File: src/rtl/inst_loader.sv
// Byte-stream program loader: packs incoming bytes little-endian into 32-bit
// words and writes WORDS of them into the instruction memory from address 0.
module inst_loader #(
    parameter int unsigned WORDS = 64
) (
    input  logic        clk,
    input  logic        rst_n,
    input  logic        start,
    input  logic [7:0]  byte_in,
    input  logic        byte_valid,
    output logic        byte_ready,
    output logic        wr_en,
    output logic [5:0]  wr_addr,
    output logic [31:0] wr_data,
    output logic        busy,
    output logic        done,
    output logic [6:0]  word_count
);

    localparam int unsigned CNT_W  = 7;
    localparam int unsigned ADDR_W = 6;
    localparam int unsigned DATA_W = 32;
    localparam int unsigned ASM_W  = 24;
    localparam logic [CNT_W-1:0] LAST_CNT = CNT_W'(WORDS);

    typedef enum logic [1:0] {
        S_IDLE = 2'd0,
        S_LOAD = 2'd1,
        S_DONE = 2'd2
    } state_t;

    state_t              r_state;
    state_t              w_state_nxt;
    logic [1:0]          r_byte_cnt;
    logic [ASM_W-1:0]    r_asm;
    logic [CNT_W-1:0]    r_word_count;
    logic                r_wr_en;
    logic [ADDR_W-1:0]   r_wr_addr;
    logic [DATA_W-1:0]   r_wr_data;
    logic                w_start;
    logic                w_accept;

    // start is only honoured outside LOAD
    assign w_start  = start && (r_state != S_LOAD);
    assign w_accept = byte_valid && byte_ready;

    // State register
    always_ff @(posedge clk or negedge rst_n) begin
        if (!rst_n) begin
            r_state <= S_IDLE;
        end else begin
            r_state <= w_state_nxt;
        end
    end

    // Next-state logic; word_count reaches WORDS only in the last write cycle
    always_comb begin
        w_state_nxt = r_state;
        case (r_state)
            S_IDLE:  if (start) w_state_nxt = S_LOAD;
            S_LOAD:  if (r_word_count == LAST_CNT) w_state_nxt = S_DONE;
            S_DONE:  if (start) w_state_nxt = S_LOAD;
            default: w_state_nxt = S_IDLE;
        endcase
    end

    // State decode; intake closes during the final write so no byte leaks past the last word
    always_comb begin
        byte_ready = 1'b0;
        busy       = 1'b0;
        done       = 1'b0;
        case (r_state)
            S_LOAD: begin
                busy       = 1'b1;
                byte_ready = (r_word_count != LAST_CNT);
            end
            S_DONE:  done = 1'b1;
            default: ;
        endcase
    end

    // Byte assembly and write strobe generation
    always_ff @(posedge clk or negedge rst_n) begin
        if (!rst_n) begin
            r_byte_cnt   <= 2'd0;
            r_asm        <= '0;
            r_word_count <= '0;
            r_wr_en      <= 1'b0;
            r_wr_addr    <= '0;
            r_wr_data    <= '0;
        end else begin
            r_wr_en <= 1'b0;
            if (w_start) begin
                r_byte_cnt   <= 2'd0;
                r_asm        <= '0;
                r_word_count <= '0;
            end else if (w_accept) begin
                r_byte_cnt <= r_byte_cnt + 2'd1;
                case (r_byte_cnt)
                    2'd0: r_asm[7:0]   <= byte_in;
                    2'd1: r_asm[15:8]  <= byte_in;
                    2'd2: r_asm[23:16] <= byte_in;
                    default: begin
                        r_wr_en      <= 1'b1;
                        r_wr_addr    <= ADDR_W'(r_word_count);
                        r_wr_data    <= {byte_in, r_asm};
                        r_word_count <= r_word_count + 7'd1;
                    end
                endcase
            end
        end
    end

    assign wr_en      = r_wr_en;
    assign wr_addr    = r_wr_addr;
    assign wr_data    = r_wr_data;
    assign word_count = r_word_count;

endmodule
File: config.mk
export PLATFORM = ihp-sg13g2
export DESIGN_NAME = inst_loader
export DESIGN_NICKNAME = d
export VERILOG_FILES = /design/src/rtl/inst_loader.sv
export SDC_FILE = /design/constraint.sdc
export NUM_CORES = 1
export LEC_CHECK = 0
export BUFFER_PORTS_ARGS = -buffer_cell sg13g2_buf_2
export CAP_MARGIN = 10
export CORE_AREA = 18 18 159 127
export CTS_CLUSTER_DIAMETER = 120
export CTS_CLUSTER_SIZE = 7
export DETAILED_ROUTE_END_ITERATION = 8
export DIE_AREA = 0 0 177 145
export PLACE_DENSITY = 0.6
export SKIP_LAST_GASP = 1
export SYNTH_ARGS = -nofsm -noshare
export SYNTH_HDL_FRONTEND = slang
export SYNTH_SLANG_ARGS = --single-unit
export TNS_END_PERCENT = 5
File: constraint.sdc
create_clock -name clk -period 2.45 [get_ports clk]
set_input_delay 0.49 -clock clk [delete_from_list [all_inputs] [get_ports clk]]
set_output_delay 0.49 -clock clk [all_outputs]
set_load 0.02 [all_outputs]
* Yosys cells after proc, flatten, opt, wreduce, memory -nomap -nowiden
Cells that the tools add are included.
** Word-level totals
- Input port bits :: 12
- Logic and storage cells :: 58
- Output and inout port bits :: 49
- Bits in registers :: 74
** Operators by class
- Equality and inequality tests :: 10
- Muxes and demuxes :: 19
- Add/sub/neg operators :: 2
- Bitwise operators :: 2
- Reduce and logical (&&, ||, !) cells :: 16
** Operators with widths (count)
- $mux 24 :: 2
- $mux 8 :: 3
- $mux 7 :: 3
- $reduce_and 2->1 :: 5
- $mux 2 :: 4
- $reduce_bool 2->1 :: 4
- $add 7x1->7 const B :: 1
- $eq 7x7->1 const B :: 1
- $ne 7x7->1 const B :: 1
- $mux 1 :: 6
- $ne 2x1->1 const B :: 3
- $eq 2x1->1 const B :: 2
- $eq 2x2->1 const B :: 2
- $logic_not 2->1 :: 2
- $pmux 2 s2 :: 1
- $reduce_and 3->1 :: 1
- $reduce_or 3->1 :: 1
- $add 2x1->2 const B :: 1
- $logic_and 1x1->1 :: 2
- $ne 2x2->1 const B :: 1
- $not 1->1 :: 2
- $reduce_or 2->1 :: 1

* Depth between registers and ports, before layout
Gate-level depths: netlist (run 1).
- Word-level depth :: 5
- Depth in mapped cells :: 8
- Gate-level depth less buffers :: 5

* Least setup slack after synthesis (run 1)
OpenSTA, ideal clock, no wires.
- Path kind :: register to output
- Start :: reg r_word_count[3] (netlist: word_count[3])
- End :: out byte_ready
- Data required time :: 1960 ps
- Stages on the path, launching flop included :: 4
- Arrival time :: 828 ps
- Setup slack :: 1132 ps
- Cell sequence :: dfrbpq_1 -> or3_1 -> nor4_2 -> nor2_1
** On the way
- Word-level cells in the longest chain between the ends :: 2
** Ends and longest elaborated chain
- from (decl) :: line 36 : logic [CNT_W-1:0] r_word_count;
- from (signal assigned) :: line 107 : r_word_count <= r_word_count + 7'd1;
- $ne 7x7->1 :: line 75 : byte_ready = (r_word_count != LAST_CNT);
- $mux 1 :: line 72 : case (r_state)
- to (decl) :: line 11 : output logic byte_ready,
Every way passes these cells.

* Worst setup path after layout (run 1)
Same ends and word-level chain as after synthesis.

==> results of run 1 <==
## report_power, final
part           internal [mW]  switching, mW  total, mW
Sequential              2.33          0.182       2.51
Clock                  0.982          0.392       1.37
Combinational          0.514          0.417      0.932
## worst register-to-register path, delay by kind of cell (launching register included)
kind | cells | stage delay, ns
and+or+nand+nor | 3 | 0.53
DFF | 1 | 0.23
muxes | 1 | 0.20
buffers and inverters | 2 | 0.39
## cell families after synthesis
family | synth area share
flops | 0.618
compound gates | 0.0114
mux | 0.189
xor+xnor | 0.0124
simple gates | 0.115
buf+inv | 0.0545
## cells in the final DEF, fill, tap and decap left out, drive strengths merged
cell	count
dfrbpq	74
nand2b	4
or4	4
a21o	1
nor4	4
o21ai	6
mux2	61
xnor2	5
nand3	3
nand2	6
or2	1
nand3b	1
nand4	2
nor2	7
inv	12
nor2b	1
buf	102
nor3	2
or3	2
and2	33
## layout make-up
cell class	count	area, µm²	share of cell area
Sequential cell	74	3630	0.511
Clock buffer	17	749	0.106
Timing Repair Buffer	85	728	0.103
Multi-Input combinational cell	143	1920	0.271
Inverter	6	34.5	0.00486
Clock inverter	6	32.7	0.00461
## worst min path at each step
| stage | from | end | slack [ns] | cells past startpoint |
|---|---|---|---|---|
| after floorplan | r_asm[10] | wr_data[10] | 0.30 | 1 |
| after global placement | wr_addr[0] | wr_addr[0] | 0.30 | 1 |
| after detailed placement | r_asm[5] | wr_data[5] | 0.30 | 1 |
| after CTS | r_asm[8] | wr_data[8] | 0.30 | 1 |
| after global routing | r_asm[8] | wr_data[8] | 0.32 | 1 |
| final | r_asm[5] | wr_data[5] | 0.31 | 1 |
## registers in the layout (all words and copies together) (netlist names)
signal / count
r_byte_cnt: 2
wr_addr: 6
r_asm: 24
wr_data: 32
wr_en: 1
r_state: 2
word_count: 7
## synth_stat cells, drive strengths merged
cell type   n  area, µm²
or4         4       58.1
inv         6       34.5
nor4        4       54.4
xnor2       5       72.6
nor2b       1       9.07
dfrbpq     74       3630
nand3       3       27.2
nand4       2       21.8
a21o        1       12.7
and2       33        299
or2         1       9.07
nand3b      1       12.7
nor2        7       50.8
buf        13        285
o21ai       6       54.4
or3         2       27.2
nand2b      4       41.7
nand2       6       43.5
nor3        2       18.1
mux2       61       1110
## per-layer routing
| layer | routed length (µm) | global-route usage | vias to the layer above |
|---|---|---|---|
| Metal2 | 4840 | 0.123 | 851 |
| Metal3 | 4580 | 0.0924 | 2 |
| Metal4 | 13 | 0 | 0 |
| Metal1 | - | - | 1057 |
| Metal5 | 0 | 0 | - |
## stage by stage
step	area, µm²	cells	hold slack (ns)	setup WS [ns]
after floorplan	5860	236	0.298	1.13
after global placement	6310	308	0.300	0.832
after detailed placement	6310	308	0.304	0.832
after CTS	7090	331	0.303	0.932
after global routing	7090	331	0.318	0.831
final	7090	331	0.309	0.957
==> key figures, run 1 <==
Power and ir drop
  – Power after layout: 4.82 mW
  – VDD IR-drop max: 6.37 mV
  – Leakage dissipation: 542 nW
  – Power per cell area: 680 nW/µm²

Clock network
  – Root cell of the clock tree: sg13g2_buf_8
  – Clock transition at the register clock pins on the worst setup and hold paths after CTS: 0.03 ns
  – Inserted Clock Buffers: 17
  – Hold buffer count at CTS: 0
  – Post-cts repair resize count: 0
  – Max Root-Sink Buffers: 2
  – TritonCTS clock tree: built
  – Later-pin clock latency in the skew report: 0.29 ns
  – Number of sinks driven by the clock tree: 74
  – Post-CTS Setup Inserts: 0
  – Maximum level of the CTS H-tree: 4

Setup path
  – Worst-path fanout max: 7
  – Crit-path slowest cell: sg13g2_dfrbpq_1
  – Nature of the critical path endpoint: primary output
  – Worst path cell trace: or3_1 > nor4_2 > nor2_1 > buf_2
  – Origin of the critical flop-to-flop path: word_count[3]
  – Type of the worst setup path: reg2out
  – Cells on worst reg2reg path: 6
  – Crit path launch: word_count[3]
  – Number of buffer and inverter instances along the worst setup path: 1
  – Startpoint type of the worst setup path: register
  – Worst endpoint data arrival time: 1.00 ns
  – Crit. path cell count: 4
  – Destination of the critical timing path: byte_ready
  – Family with the most delay on the worst path: simple AND/OR/NAND/NOR gates
  – Worst-case register-to-register setup slack: 0.97 ns
  – Required time of the worst setup path: 1.96 ns
  – Reg-to-reg critical path endpoint: r_asm[11]
  – Delay of the slowest cell on the worst path: 0.23 ns

Timing
  – Fin. max-slew vios: 0
  – Worst-Margin Slew: 0.311 ns
  – Sum of negative setup slack: 0 ns
  – Number of endpoints failing setup at the final stage: 0
  – Clock tree skew after final layout: 0.00493 ns
  – Peak Freq: 670 MHz
  – Unrepaired setup endpoints after global routing: false
  – Final-report hold violation count: 0
  – Number of max-fanout violations in the final report: 1
  – Post-route clock period utilization: 0.610
  – Minimum clock period: 1.49 ns
  – Slew HR: 0.876

Global route
  – Global-route usage over all layers: 0.0532
  – Via count of the first global-routing pass: 2174
  – Number of antenna violations at the first check in global routing: 0
  – Total congestion overflow: 0
  – First-pass GRT wire length: 15.0 mm
  – Largest net degree at the start of global routing: 17

Floorplan
  – Total number of tap cells: 0
  – DIE WIDTH: 177 µm
  – Initial standard-cell utilization of the core: 0.394
  – Core region area: 14900 µm²
  – Total die area: 25700 µm²
  – Cell row count: 28
  – Vertical die dimension: 145 µm
  – Ports: 61

Flow run
  – Max Cap Violations: 0

Finish
  – Fraction of layout instances using a drive strength above 1: 0.248
  – Number of nets in the layout: 339
  – Area growth syn-to-layout: 20.9%
  – Fill cell count: 837
  – Number of antenna repair diodes: 0
  – Post-layout util: 0.476

Route
  – Final ANT Viol Nets: 0
  – Detailed router's first-iteration violation count: 75
  – Mean routed wirelength per cell: 28.5 µm
  – Vias after detailed routing: 1910
  – Number of vias per cell: 5.77
  – Total wire length after detailed routing: 9.43 mm
  – Detailed-routing iteration count for the pre-antenna-repair pass: 4
  – DRC errors left: 0

Synth
  – Netlist Area Pre-Place: 5860 µm²
  – Net count after synthesis: 248
  – Synthesis Warnings: 1
  – Distinct cells, synth: 27
  – Sequential area share after synthesis: 0.618
  – Synthesized flop and latch total: 74
  – Post-synthesis area per instance: 24.8 µm²
  – Cell count after synthesis: 236

Min path
  – Classification of the worst-slack hold path: reg2reg

Place
  – # port buffers: 60
  – DP Wirelength: 7.18 mm
  – Routability congestion estimate: 0.487

Status
  – Violations in the final reports: max-fanout violations
  – Outcome: complete, but fails checks
(Power assumes the default switching activity.)
==> run 2, diff against run 1 <==
PLACE_DENSITY = 0.63   (was 0.6)
clock period = 1.2 ns   (was 2.45 ns; I/O delays follow)
==> key figures, run 2 (same netlist as run 1, synthesis figures left out) <==
Global route
  – Largest net degree at the start of global routing: 17 (unchanged)
  – Global-route usage over all layers: 0.0552 (+0.00195)
  – Via count of the first global-routing pass: 2279 (+4.8%)
  – Number of antenna violations at the first check in global routing: 0 (unchanged)
  – Total congestion overflow: 0 (unchanged)
  – First-pass GRT wire length: 15.4 mm (+3.3%)

Place
  – # port buffers: 60 (unchanged)
  – Worst setup timing slack at the placement stage: 0.0206 ns (-0.811 ns)
  – Cells after DPL: 323 (+4.9%)
  – DP Wirelength: 7.39 mm (+2.9%)
  – Routability congestion estimate: 0.491 (+0.97%)

Finish
  – Number of nets in the layout: 356 (+5.0%)
  – Top library cells by usage in the layout, fill and taps aside: 71 x sg13g2_dfrbpq_1, 69 x sg13g2_buf_2, 61 x sg13g2_mux2_1, 33 x sg13g2_and2_1, 30 x sg13g2_buf_1
  – Combined flip-flop and latch cell area: 3630 µm² (+0.15%)
  – Area growth syn-to-layout: 26.9%
  – Number of flip-flops under the largest register name: 32 (unchanged)
  – Number of antenna repair diodes: 0 (unchanged)
  – Number of standard cells in the final layout excluding fillers: 357 (+7.9%)
  – Fill cell count: 839 (+0.24%)
  – Area of the multi-input gates: 1920 µm² (+0.19%)
  – Fraction of layout instances using a drive strength above 1: 0.297 (+0.0492)
  – Commonest non-fill, non-tap cell in the layout: sg13g2_dfrbpq_1

Power and ir drop
  – Clock network power share: 0.292 (+0.007)
  – Switching part of the total power: 0.208 (+0.00178)
  – Power per cell area: 1350 nW/µm² (+99%)
  – Leakage dissipation: 523 nW (-3.6%)
  – Sw power: 2.09 mW (+110%)
  – Internal power summed over all cells: 7.99 mW (+110%)
  – Relative contribution of sequential cells to total power: 0.508 (-0.013)
  – VDD IR-drop max: 11.3 mV (+78%)
  – Part of the total power dissipated in combinational logic: 0.201 (+0.008)

Setup path
  – Worst-case register-to-register setup slack: 0.01 ns (-0.96 ns)
  – Origin of the critical flop-to-flop path: word_count[0]
  – Type of the worst setup path: reg2out
  – Nature of the critical path endpoint: primary output
  – Worst-path fanout max: 2 (-5)
  – Required time of the worst setup path: 0.96 ns (-1.00 ns)
  – Worst endpoint data arrival time: 1.05 ns (+0.05 ns)
  – Startpoint type of the worst setup path: register
  – Cells on worst reg2reg path: 5 (-1)
  – Reg-to-reg critical path endpoint: word_count[4]

Clock network
  – Later-pin clock latency in the skew report: 0.30 ns (about the same)
  – Maximum level of the CTS H-tree: 4 (unchanged)
  – Clock transition at the register clock pins on the worst setup and hold paths after CTS: 0.03 ns (about the same)
  – Inserted Clock Buffers: 17 (unchanged)
  – Max Root-Sink Buffers: 2 (unchanged)
  – Root cell of the clock tree: sg13g2_buf_8
  – Number of sinks driven by the clock tree: 74 (unchanged)
  – TritonCTS clock tree: built

Timing
  – Slew HR: 0.872 (-0.00433)
  – Peak Freq: 774 MHz
  – Clock tree skew after final layout: 0.0107 ns (+0.00578 ns)
  – Fin. max-slew vios: 0 (unchanged)
  – PnR worst setup slack: -0.0916 ns (-1.05 ns)
  – Post-route clock period utilization: 1.08
  – Unrepaired setup endpoints after global routing: true
  – Worst hold slack after final layout: 0.144 ns (-0.166 ns)
  – Final-report hold violation count: 0 (unchanged)
  – Number of max-fanout violations in the final report: 1 (unchanged)
  – Minimum clock period: 1.29 ns
  – Worst-Margin Slew: 0.322 ns (+0.0109 ns)
  – Sum of negative setup slack: -0.0916 ns (-0.0916 ns)
  – Number of endpoints failing setup at the final stage: 1 (+1)

Min path
  – Classification of the worst-slack hold path: in2reg
  – Min-Delay Startpoint: byte_in[7]
  – Worst hold endpoint: wr_data[31]
  – Worst Hold Path Cells: 2 (+1)

Floorplan
  – Ports: 61 (unchanged)
  – DIE WIDTH: 177 µm (unchanged)
  – Initial standard-cell utilization of the core: 0.394 (unchanged)
  – Total die area: 25700 µm² (unchanged)
  – Total number of tap cells: 0 (unchanged)
  – Core region area: 14900 µm² (unchanged)
  – Cell row count: 28 (unchanged)
  – Vertical die dimension: 145 µm (unchanged)

Route
  – Number of vias per cell: 5.72 (-0.88%)
  – Vias after detailed routing: 2042 (+6.9%)
  – Final ANT Viol Nets: 0 (unchanged)
  – Mean routed wirelength per cell: 27.8 µm (-2.4%)
  – Total wire length after detailed routing: 9.93 mm (+5.2%)
  – DRC errors left: 0 (unchanged)
  – Detailed-routing iteration count for the pre-antenna-repair pass: 4 (unchanged)
  – Detailed router's first-iteration violation count: 91 (+21%)

Status
  – Violations in the final reports: max-fanout violations, negative setup slack
  – Outcome: complete, but fails checks

Flow run
  – Max Cap Violations: 0 (unchanged)
## run 2: cell count changes in the layout (fill, tap and decap cells not counted)
| cell | previous run | this run |
|---|---|---|
| sg13g2_buf_1 | 24 | 30 |
| sg13g2_buf_2 | 61 | 69 |
| sg13g2_buf_4 | 0 | 6 |
| sg13g2_buf_8 | 1 | 7 |
| sg13g2_dfrbpq_1 | 74 | 71 |
| sg13g2_dfrbpq_2 | 0 | 3 |
| sg13g2_nor2_1 | 7 | 6 |
| sg13g2_nor2_2 | 0 | 1 |
## run 2: per-stage QoR
step           area, µm²  power (mW)   util
5_1_grt             7440        10.5  0.500
2_1_floorplan       5870        6.45      -
6_report            7440        10.1  0.500
3_3_place_gp        6560        7.19  0.440
3_5_place_dp        6560        7.22  0.440
4_1_cts             7440        10.2  0.500
## run 2: worst max-delay path by stage
stage                        from       endpoint  slack, ns  cells past startpoint
floorplan           word_count[2]     wr_addr[4]      -0.03                      6
CTS                 word_count[3]     byte_ready      -0.12                      6
detailed placement  word_count[0]  word_count[4]       0.02                      5
global placement    word_count[2]       r_asm[8]       0.07                      6
global route        word_count[5]     byte_ready      -0.19                      6
finish              word_count[3]     byte_ready      -0.09                      6
## run 2: power groups by stage
stage / Clock (mW) / Combinational (mW) / Sequential, mW
finish: 2.94 / 2.03 / 5.12
global route: 3.09 / 2.22 / 5.23
CTS: 2.99 / 2.08 / 5.14
detailed placement: 0 / 2.06 / 5.16
global placement: 0 / 2.04 / 5.16
floorplan: 0 / 1.06 / 5.39
## run 2: critical path, stage by stage, from the launching register on
cell             delay [ns]
sg13g2_dfrbpq_2        0.18
sg13g2_or3_1           0.15
sg13g2_nor4_2          0.11
sg13g2_buf_2           0.12
sg13g2_buf_2           0.08
sg13g2_nor2_2          0.04
sg13g2_buf_8           0.08
## run 2: timing repair
| action | CTS | global route |
|---|---|---|
| gates resized for setup | 4 | 2 |
| setup endpoints to repair | 1 | 44 |
| setup buffers | 2 | 0 |
| pin swaps | 2 | 1 |
| hold buffers | 0 | 0 |
## run 2: cell type report
| cell class | count | area share |
|---|---|---|
| Clock buffer | 26 | 0.109 |
| Clock inverter | 6 | 0.00439 |
| Inverter | 6 | 0.00463 |
| Multi-Input combinational cell | 143 | 0.258 |
| Sequential cell | 74 | 0.488 |
| Timing Repair Buffer | 102 | 0.135 |
## run 2: routing by layer
| metal | GRT usage | wire, µm | vias to the layer above |
|---|---|---|---|
| Metal1 | - | - | 1105 |
| Metal2 | 0.124 | 4990 | 923 |
| Metal3 | 0.0987 | 4830 | 12 |
| Metal4 | 0 | 93 | 2 |
| Metal5 | 0 | 14 | - |
==> run 3, diff against run 2 <==
--- a/config.mk
+++ b/config.mk
@@ -7,5 +7,6 @@
 export LEC_CHECK = 0
+export ABC_AREA = 1
 export BUFFER_PORTS_ARGS = -buffer_cell sg13g2_buf_2
 export CAP_MARGIN = 10
-export CORE_AREA = 18 18 159 127
+export CORE_AREA = 18 18 161 129
 export CTS_CLUSTER_DIAMETER = 120
@@ -13,4 +14,4 @@
 export DETAILED_ROUTE_END_ITERATION = 8
-export DIE_AREA = 0 0 177 145
-export PLACE_DENSITY = 0.63
+export DIE_AREA = 0 0 179 147
+export PLACE_DENSITY = 0.62
 export SKIP_LAST_GASP = 1
==> constraint.sdc (replaced) <==
create_clock -name clk -period 1.2 [get_ports clk]
set_input_delay 0.12 -clock clk [delete_from_list [all_inputs] [get_ports clk]]
set_output_delay 0.12 -clock clk [all_outputs]
set_load 0.02 [all_outputs]
==> key figures, run 3 <==
Setup path
  – Most repeated library cell on the critical path: sg13g2_buf_2
  – Crit-path slowest cell: sg13g2_dfrbpq_1
  – Number of buffer and inverter instances along the worst setup path: 3 (unchanged)
  – Worst endpoint data arrival time: 1.31 ns (+0.26 ns)
  – Worst path cell trace: nand2_2 > nor3_2 > buf_2 > buf_2 > buf_1 > nand4_1 > nand2_1
  – Family with the most delay on the worst path: simple AND/OR/NAND/NOR gates
  – Worst-path fanout max: 8 (+6)
  – Startpoint type of the worst setup path: register
  – Required time of the worst setup path: 1.36 ns (+0.40 ns)
  – Type of the worst setup path: reg2reg
  – Nature of the critical path endpoint: register
  – Delay of the slowest cell on the worst path: 0.22 ns (+0.04 ns)

Global route
  – Total congestion overflow: 0 (unchanged)
  – Global-route usage over all layers: 0.0599 (+0.00470)
  – Via count of the first global-routing pass: 2854 (+25%)
  – First-pass GRT wire length: 17.8 mm (+15%)
  – Number of antenna violations at the first check in global routing: 0 (unchanged)
  – Largest net degree at the start of global routing: 17 (unchanged)

Finish
  – Number of nets in the layout: 484 (+36%)
  – Area growth syn-to-layout: 24.9%
  – Commonest non-fill, non-tap cell in the layout: sg13g2_nand2_1
  – Fill cell count: 928 (+11%)
  – Fraction of layout instances using a drive strength above 1: 0.225 (-0.0721)
  – Finished layout cell area: 7540 µm² (+1.3%)
  – Post-layout util: 0.482 (-0.0176)
  – Number of antenna repair diodes: 0 (unchanged)
  – Number of flip-flops under the largest register name: 32 (unchanged)
  – Top library cells by usage in the layout, fill and taps aside: 101 x sg13g2_nand2_1, 77 x sg13g2_buf_2, 74 x sg13g2_dfrbpq_1, 49 x sg13g2_inv_1, 44 x sg13g2_o21ai_1

Timing
  – Slew HR: 0.886 (+0.0143)
  – Worst-Margin Slew: 0.286 ns (-0.0359 ns)
  – Unrepaired setup endpoints after global routing: true
  – Sum of negative setup slack: 0 ns (+0.0916 ns)
  – Number of max-fanout violations in the final report: 1 (unchanged)
  – Peak Freq: 872 MHz (+13%)
  – Clock tree skew after final layout: 0.00530 ns (-0.00541 ns)
  – Fin. max-slew vios: 0 (unchanged)
  – Number of endpoints failing setup at the final stage: 0 (-1)
  – Post-route clock period utilization: 0.955 (-0.121)
  – Minimum clock period: 1.15 ns (-0.145 ns)
  – Final-report hold violation count: 0 (unchanged)

Clock network
  – Inserted Clock Buffers: 17 (unchanged)
  – Maximum level of the CTS H-tree: 4 (unchanged)
  – Number of sinks driven by the clock tree: 74 (unchanged)
  – Max Root-Sink Buffers: 2 (unchanged)
  – Root cell of the clock tree: sg13g2_buf_8
  – Later-pin clock latency in the skew report: 0.29 ns (about the same)
  – TritonCTS clock tree: built
  – Clock transition at the register clock pins on the worst setup and hold paths after CTS: 0.03 ns (about the same)
  – Hold buffer count at CTS: 0 (unchanged)

Route
  – Detailed-routing iteration count for the pre-antenna-repair pass: 4 (unchanged)
  – Final ANT Viol Nets: 0 (unchanged)
  – Detailed router's first-iteration violation count: 98 (+7.7%)
  – DRC errors left: 0 (unchanged)
  – Metal3 WL post-DR: 6.04 mm (+25%)
  – Vias after detailed routing: 2640 (+29%)
  – Metal2 routed wirelength after detailed routing: 5.28 mm (+5.9%)
  – Routed Metal4 length: 67 µm (-28%)
  – Total wire length after detailed routing: 11.4 mm (+15%)
  – Mean routed wirelength per cell: 23.9 µm (-14%)
  – Number of vias per cell: 5.55 (-3.0%)

Synth
  – Sequential area share after synthesis: 0.601 (-0.0175)
  – Post-synthesis area per instance: 17.0 µm² (-32%)
  – Synthesized flop and latch total: 74 (unchanged)
  – Distinct cells, synth: 26 (-3.7%)
  – Cell count after synthesis: 355 (+50%)
  – Library cell with the largest summed area after synthesis: sg13g2_dfrbpq_1
  – Synth top area cells: sg13g2_dfrbpq_1 60%, sg13g2_nand2_1 12%, sg13g2_o21ai_1 6.6%, sg13g2_nand4_1 4.1%, sg13g2_inv_1 3.9%
  – Synthesis Warnings: 1 (unchanged)
  – Area fraction of the dominant cell type after synthesis: 0.601 (-0.0175)
  – Netlist Area Pre-Place: 6030 µm² (+2.9%)
  – Top FF cell, synth: sg13g2_dfrbpq_1
  – Most used standard cells in the synthesized netlist: 101 x sg13g2_nand2_1, 74 x sg13g2_dfrbpq_1, 44 x sg13g2_o21ai_1
  – Net count after synthesis: 367 (+48%)
  – Most numerous cell in the Yosys netlist: sg13g2_nand2_1

Place
  – DP Wirelength: 8.90 mm (+20%)
  – Placed cell areas: 6720 µm² (+2.4%)
  – Routability congestion estimate: 0.508 (+3.3%)
  – # port buffers: 60 (unchanged)

Power and ir drop
  – Power per cell area: 1290 nW/µm² (-4.6%)
  – Sw power: 2.30 mW (+9.9%)
  – Switching part of the total power: 0.236 (+0.0285)
  – Leakage dissipation: 552 nW (+5.6%)
  – Relative contribution of sequential cells to total power: 0.514 (+0.006)
  – Part of the total power dissipated in combinational logic: 0.197 (-0.004)
  – Internal power summed over all cells: 7.44 mW (-6.8%)
  – VDD IR-drop max: 83.1 mV (+630%)
  – Clock network power share: 0.289 (-0.003)

Floorplan
  – Ports: 61 (unchanged)
  – Core region area: 15600 µm² (+5.0%)
  – Cell row count: 29 (+3.6%)
  – Total die area: 26300 µm² (+2.5%)
  – Vertical die dimension: 147 µm (+1.4%)
  – Initial standard-cell utilization of the core: 0.386 (-0.00779)
  – Total number of tap cells: 0 (unchanged)
  – DIE WIDTH: 179 µm (+1.1%)

Status
  – Outcome: complete, but fails checks
  – Violations in the final reports: max-fanout violations

Min path
  – Classification of the worst-slack hold path: in2reg

Flow run
  – Max Cap Violations: 0 (unchanged)
## run 3: cell types whose count changed in the layout (fill, tap and decap cells not counted), sizes merged, moves of 3 or more
cell / previous run / this run
and2: 33 / 0
inv: 12 / 52
nand3: 3 / 20
nor4: 4 / 1
buf: 128 / 133
xnor2: 5 / 1
nand4: 2 / 23
nand2: 6 / 103
mux2: 61 / 0
o21ai: 6 / 44
or4: 4 / 0
nor3: 2 / 5
nor2: 7 / 13
## run 3: per-layer routing
metal	vias up	track usage	part of all wire
Metal5	-	0	0
Metal4	0	0	0.0059
Metal3	16	0.118	0.53
Metal2	1171	0.121	0.46
Metal1	1453	-	-
## run 3: area by class of cell
cell class                      count  area [µm²]  area share
Sequential cell                    74        3630       0.481
Timing Repair Buffer              116        1010       0.135
Clock buffer                       17         749      0.0994
Clock inverter                      6        32.7     0.00433
Inverter                           46         259      0.0344
Multi-Input combinational cell    217        1860       0.246
## run 3: power by group through the flow
stage                     registers (mW)  logic (mW)  clock network (mW)
final                               5.01        1.91                2.82
after global routing                5.11        2.16                2.96
after CTS                           5.03        1.96                2.86
after global placement              5.04        1.92                   0
after floorplan                     5.33       0.851                   0
after detailed placement            5.05        1.95                   0
## run 3: worst register-to-register path, delay by kind of cell (launching register included)
kind          cells  stage delay, ns
simple gates      4            0.47
buf+inv           3            0.34
flops             1            0.22
## run 3: repair_timing
action | in CTS | in global routing
gates resized for setup | 0 | 3
setup endpoints to repair | 0 | 53
setup buffers | 0 | 5
hold endpoints to repair | 0 | 0
## run 3: cells by family after synthesis
kind of cell,after synthesis,synth area share
buffers and inverters,64,0.0914
flip-flops,74,0.601
XOR/XNOR,1,0.00241
AND/OR/NAND/NOR,170,0.235
AO/OA/AOI/OAI,46,0.0707
## run 3: final timing paths
| check | from | slack [ns] | to | cells past startpoint |
|---|---|---|---|---|
| max | r_state[0] | 0.05 | r_asm[0] | 7 |
| min | byte_in[6] | 0.02 | r_asm[14] | 3 |
| max reg2reg | r_state[0] | 0.05 | r_asm[0] | 7 |
| min reg2reg | r_asm[5] | 0.29 | r_asm[5] | 2 |
| max in group asynchronous | rst_n | 0.72 | wr_addr[2] | 3 |
| min in group asynchronous | rst_n | 0.09 | r_asm[9] | 1 |
## run 3: per-stage QoR
stage | total power [mW] | hold slack (ns) | instances | setup slack, ns
global placement | 6.96 | 0.277 | 448 | 0.0897
CTS | 9.84 | 0.00617 | 471 | 0.0282
detailed placement | 7.00 | 0.281 | 448 | 0.0428
finish | 9.74 | 0.0215 | 476 | 0.0538
global route | 10.2 | 0.0229 | 476 | -0.0388
floorplan | 6.18 | 0.217 | 355 | 0.0922
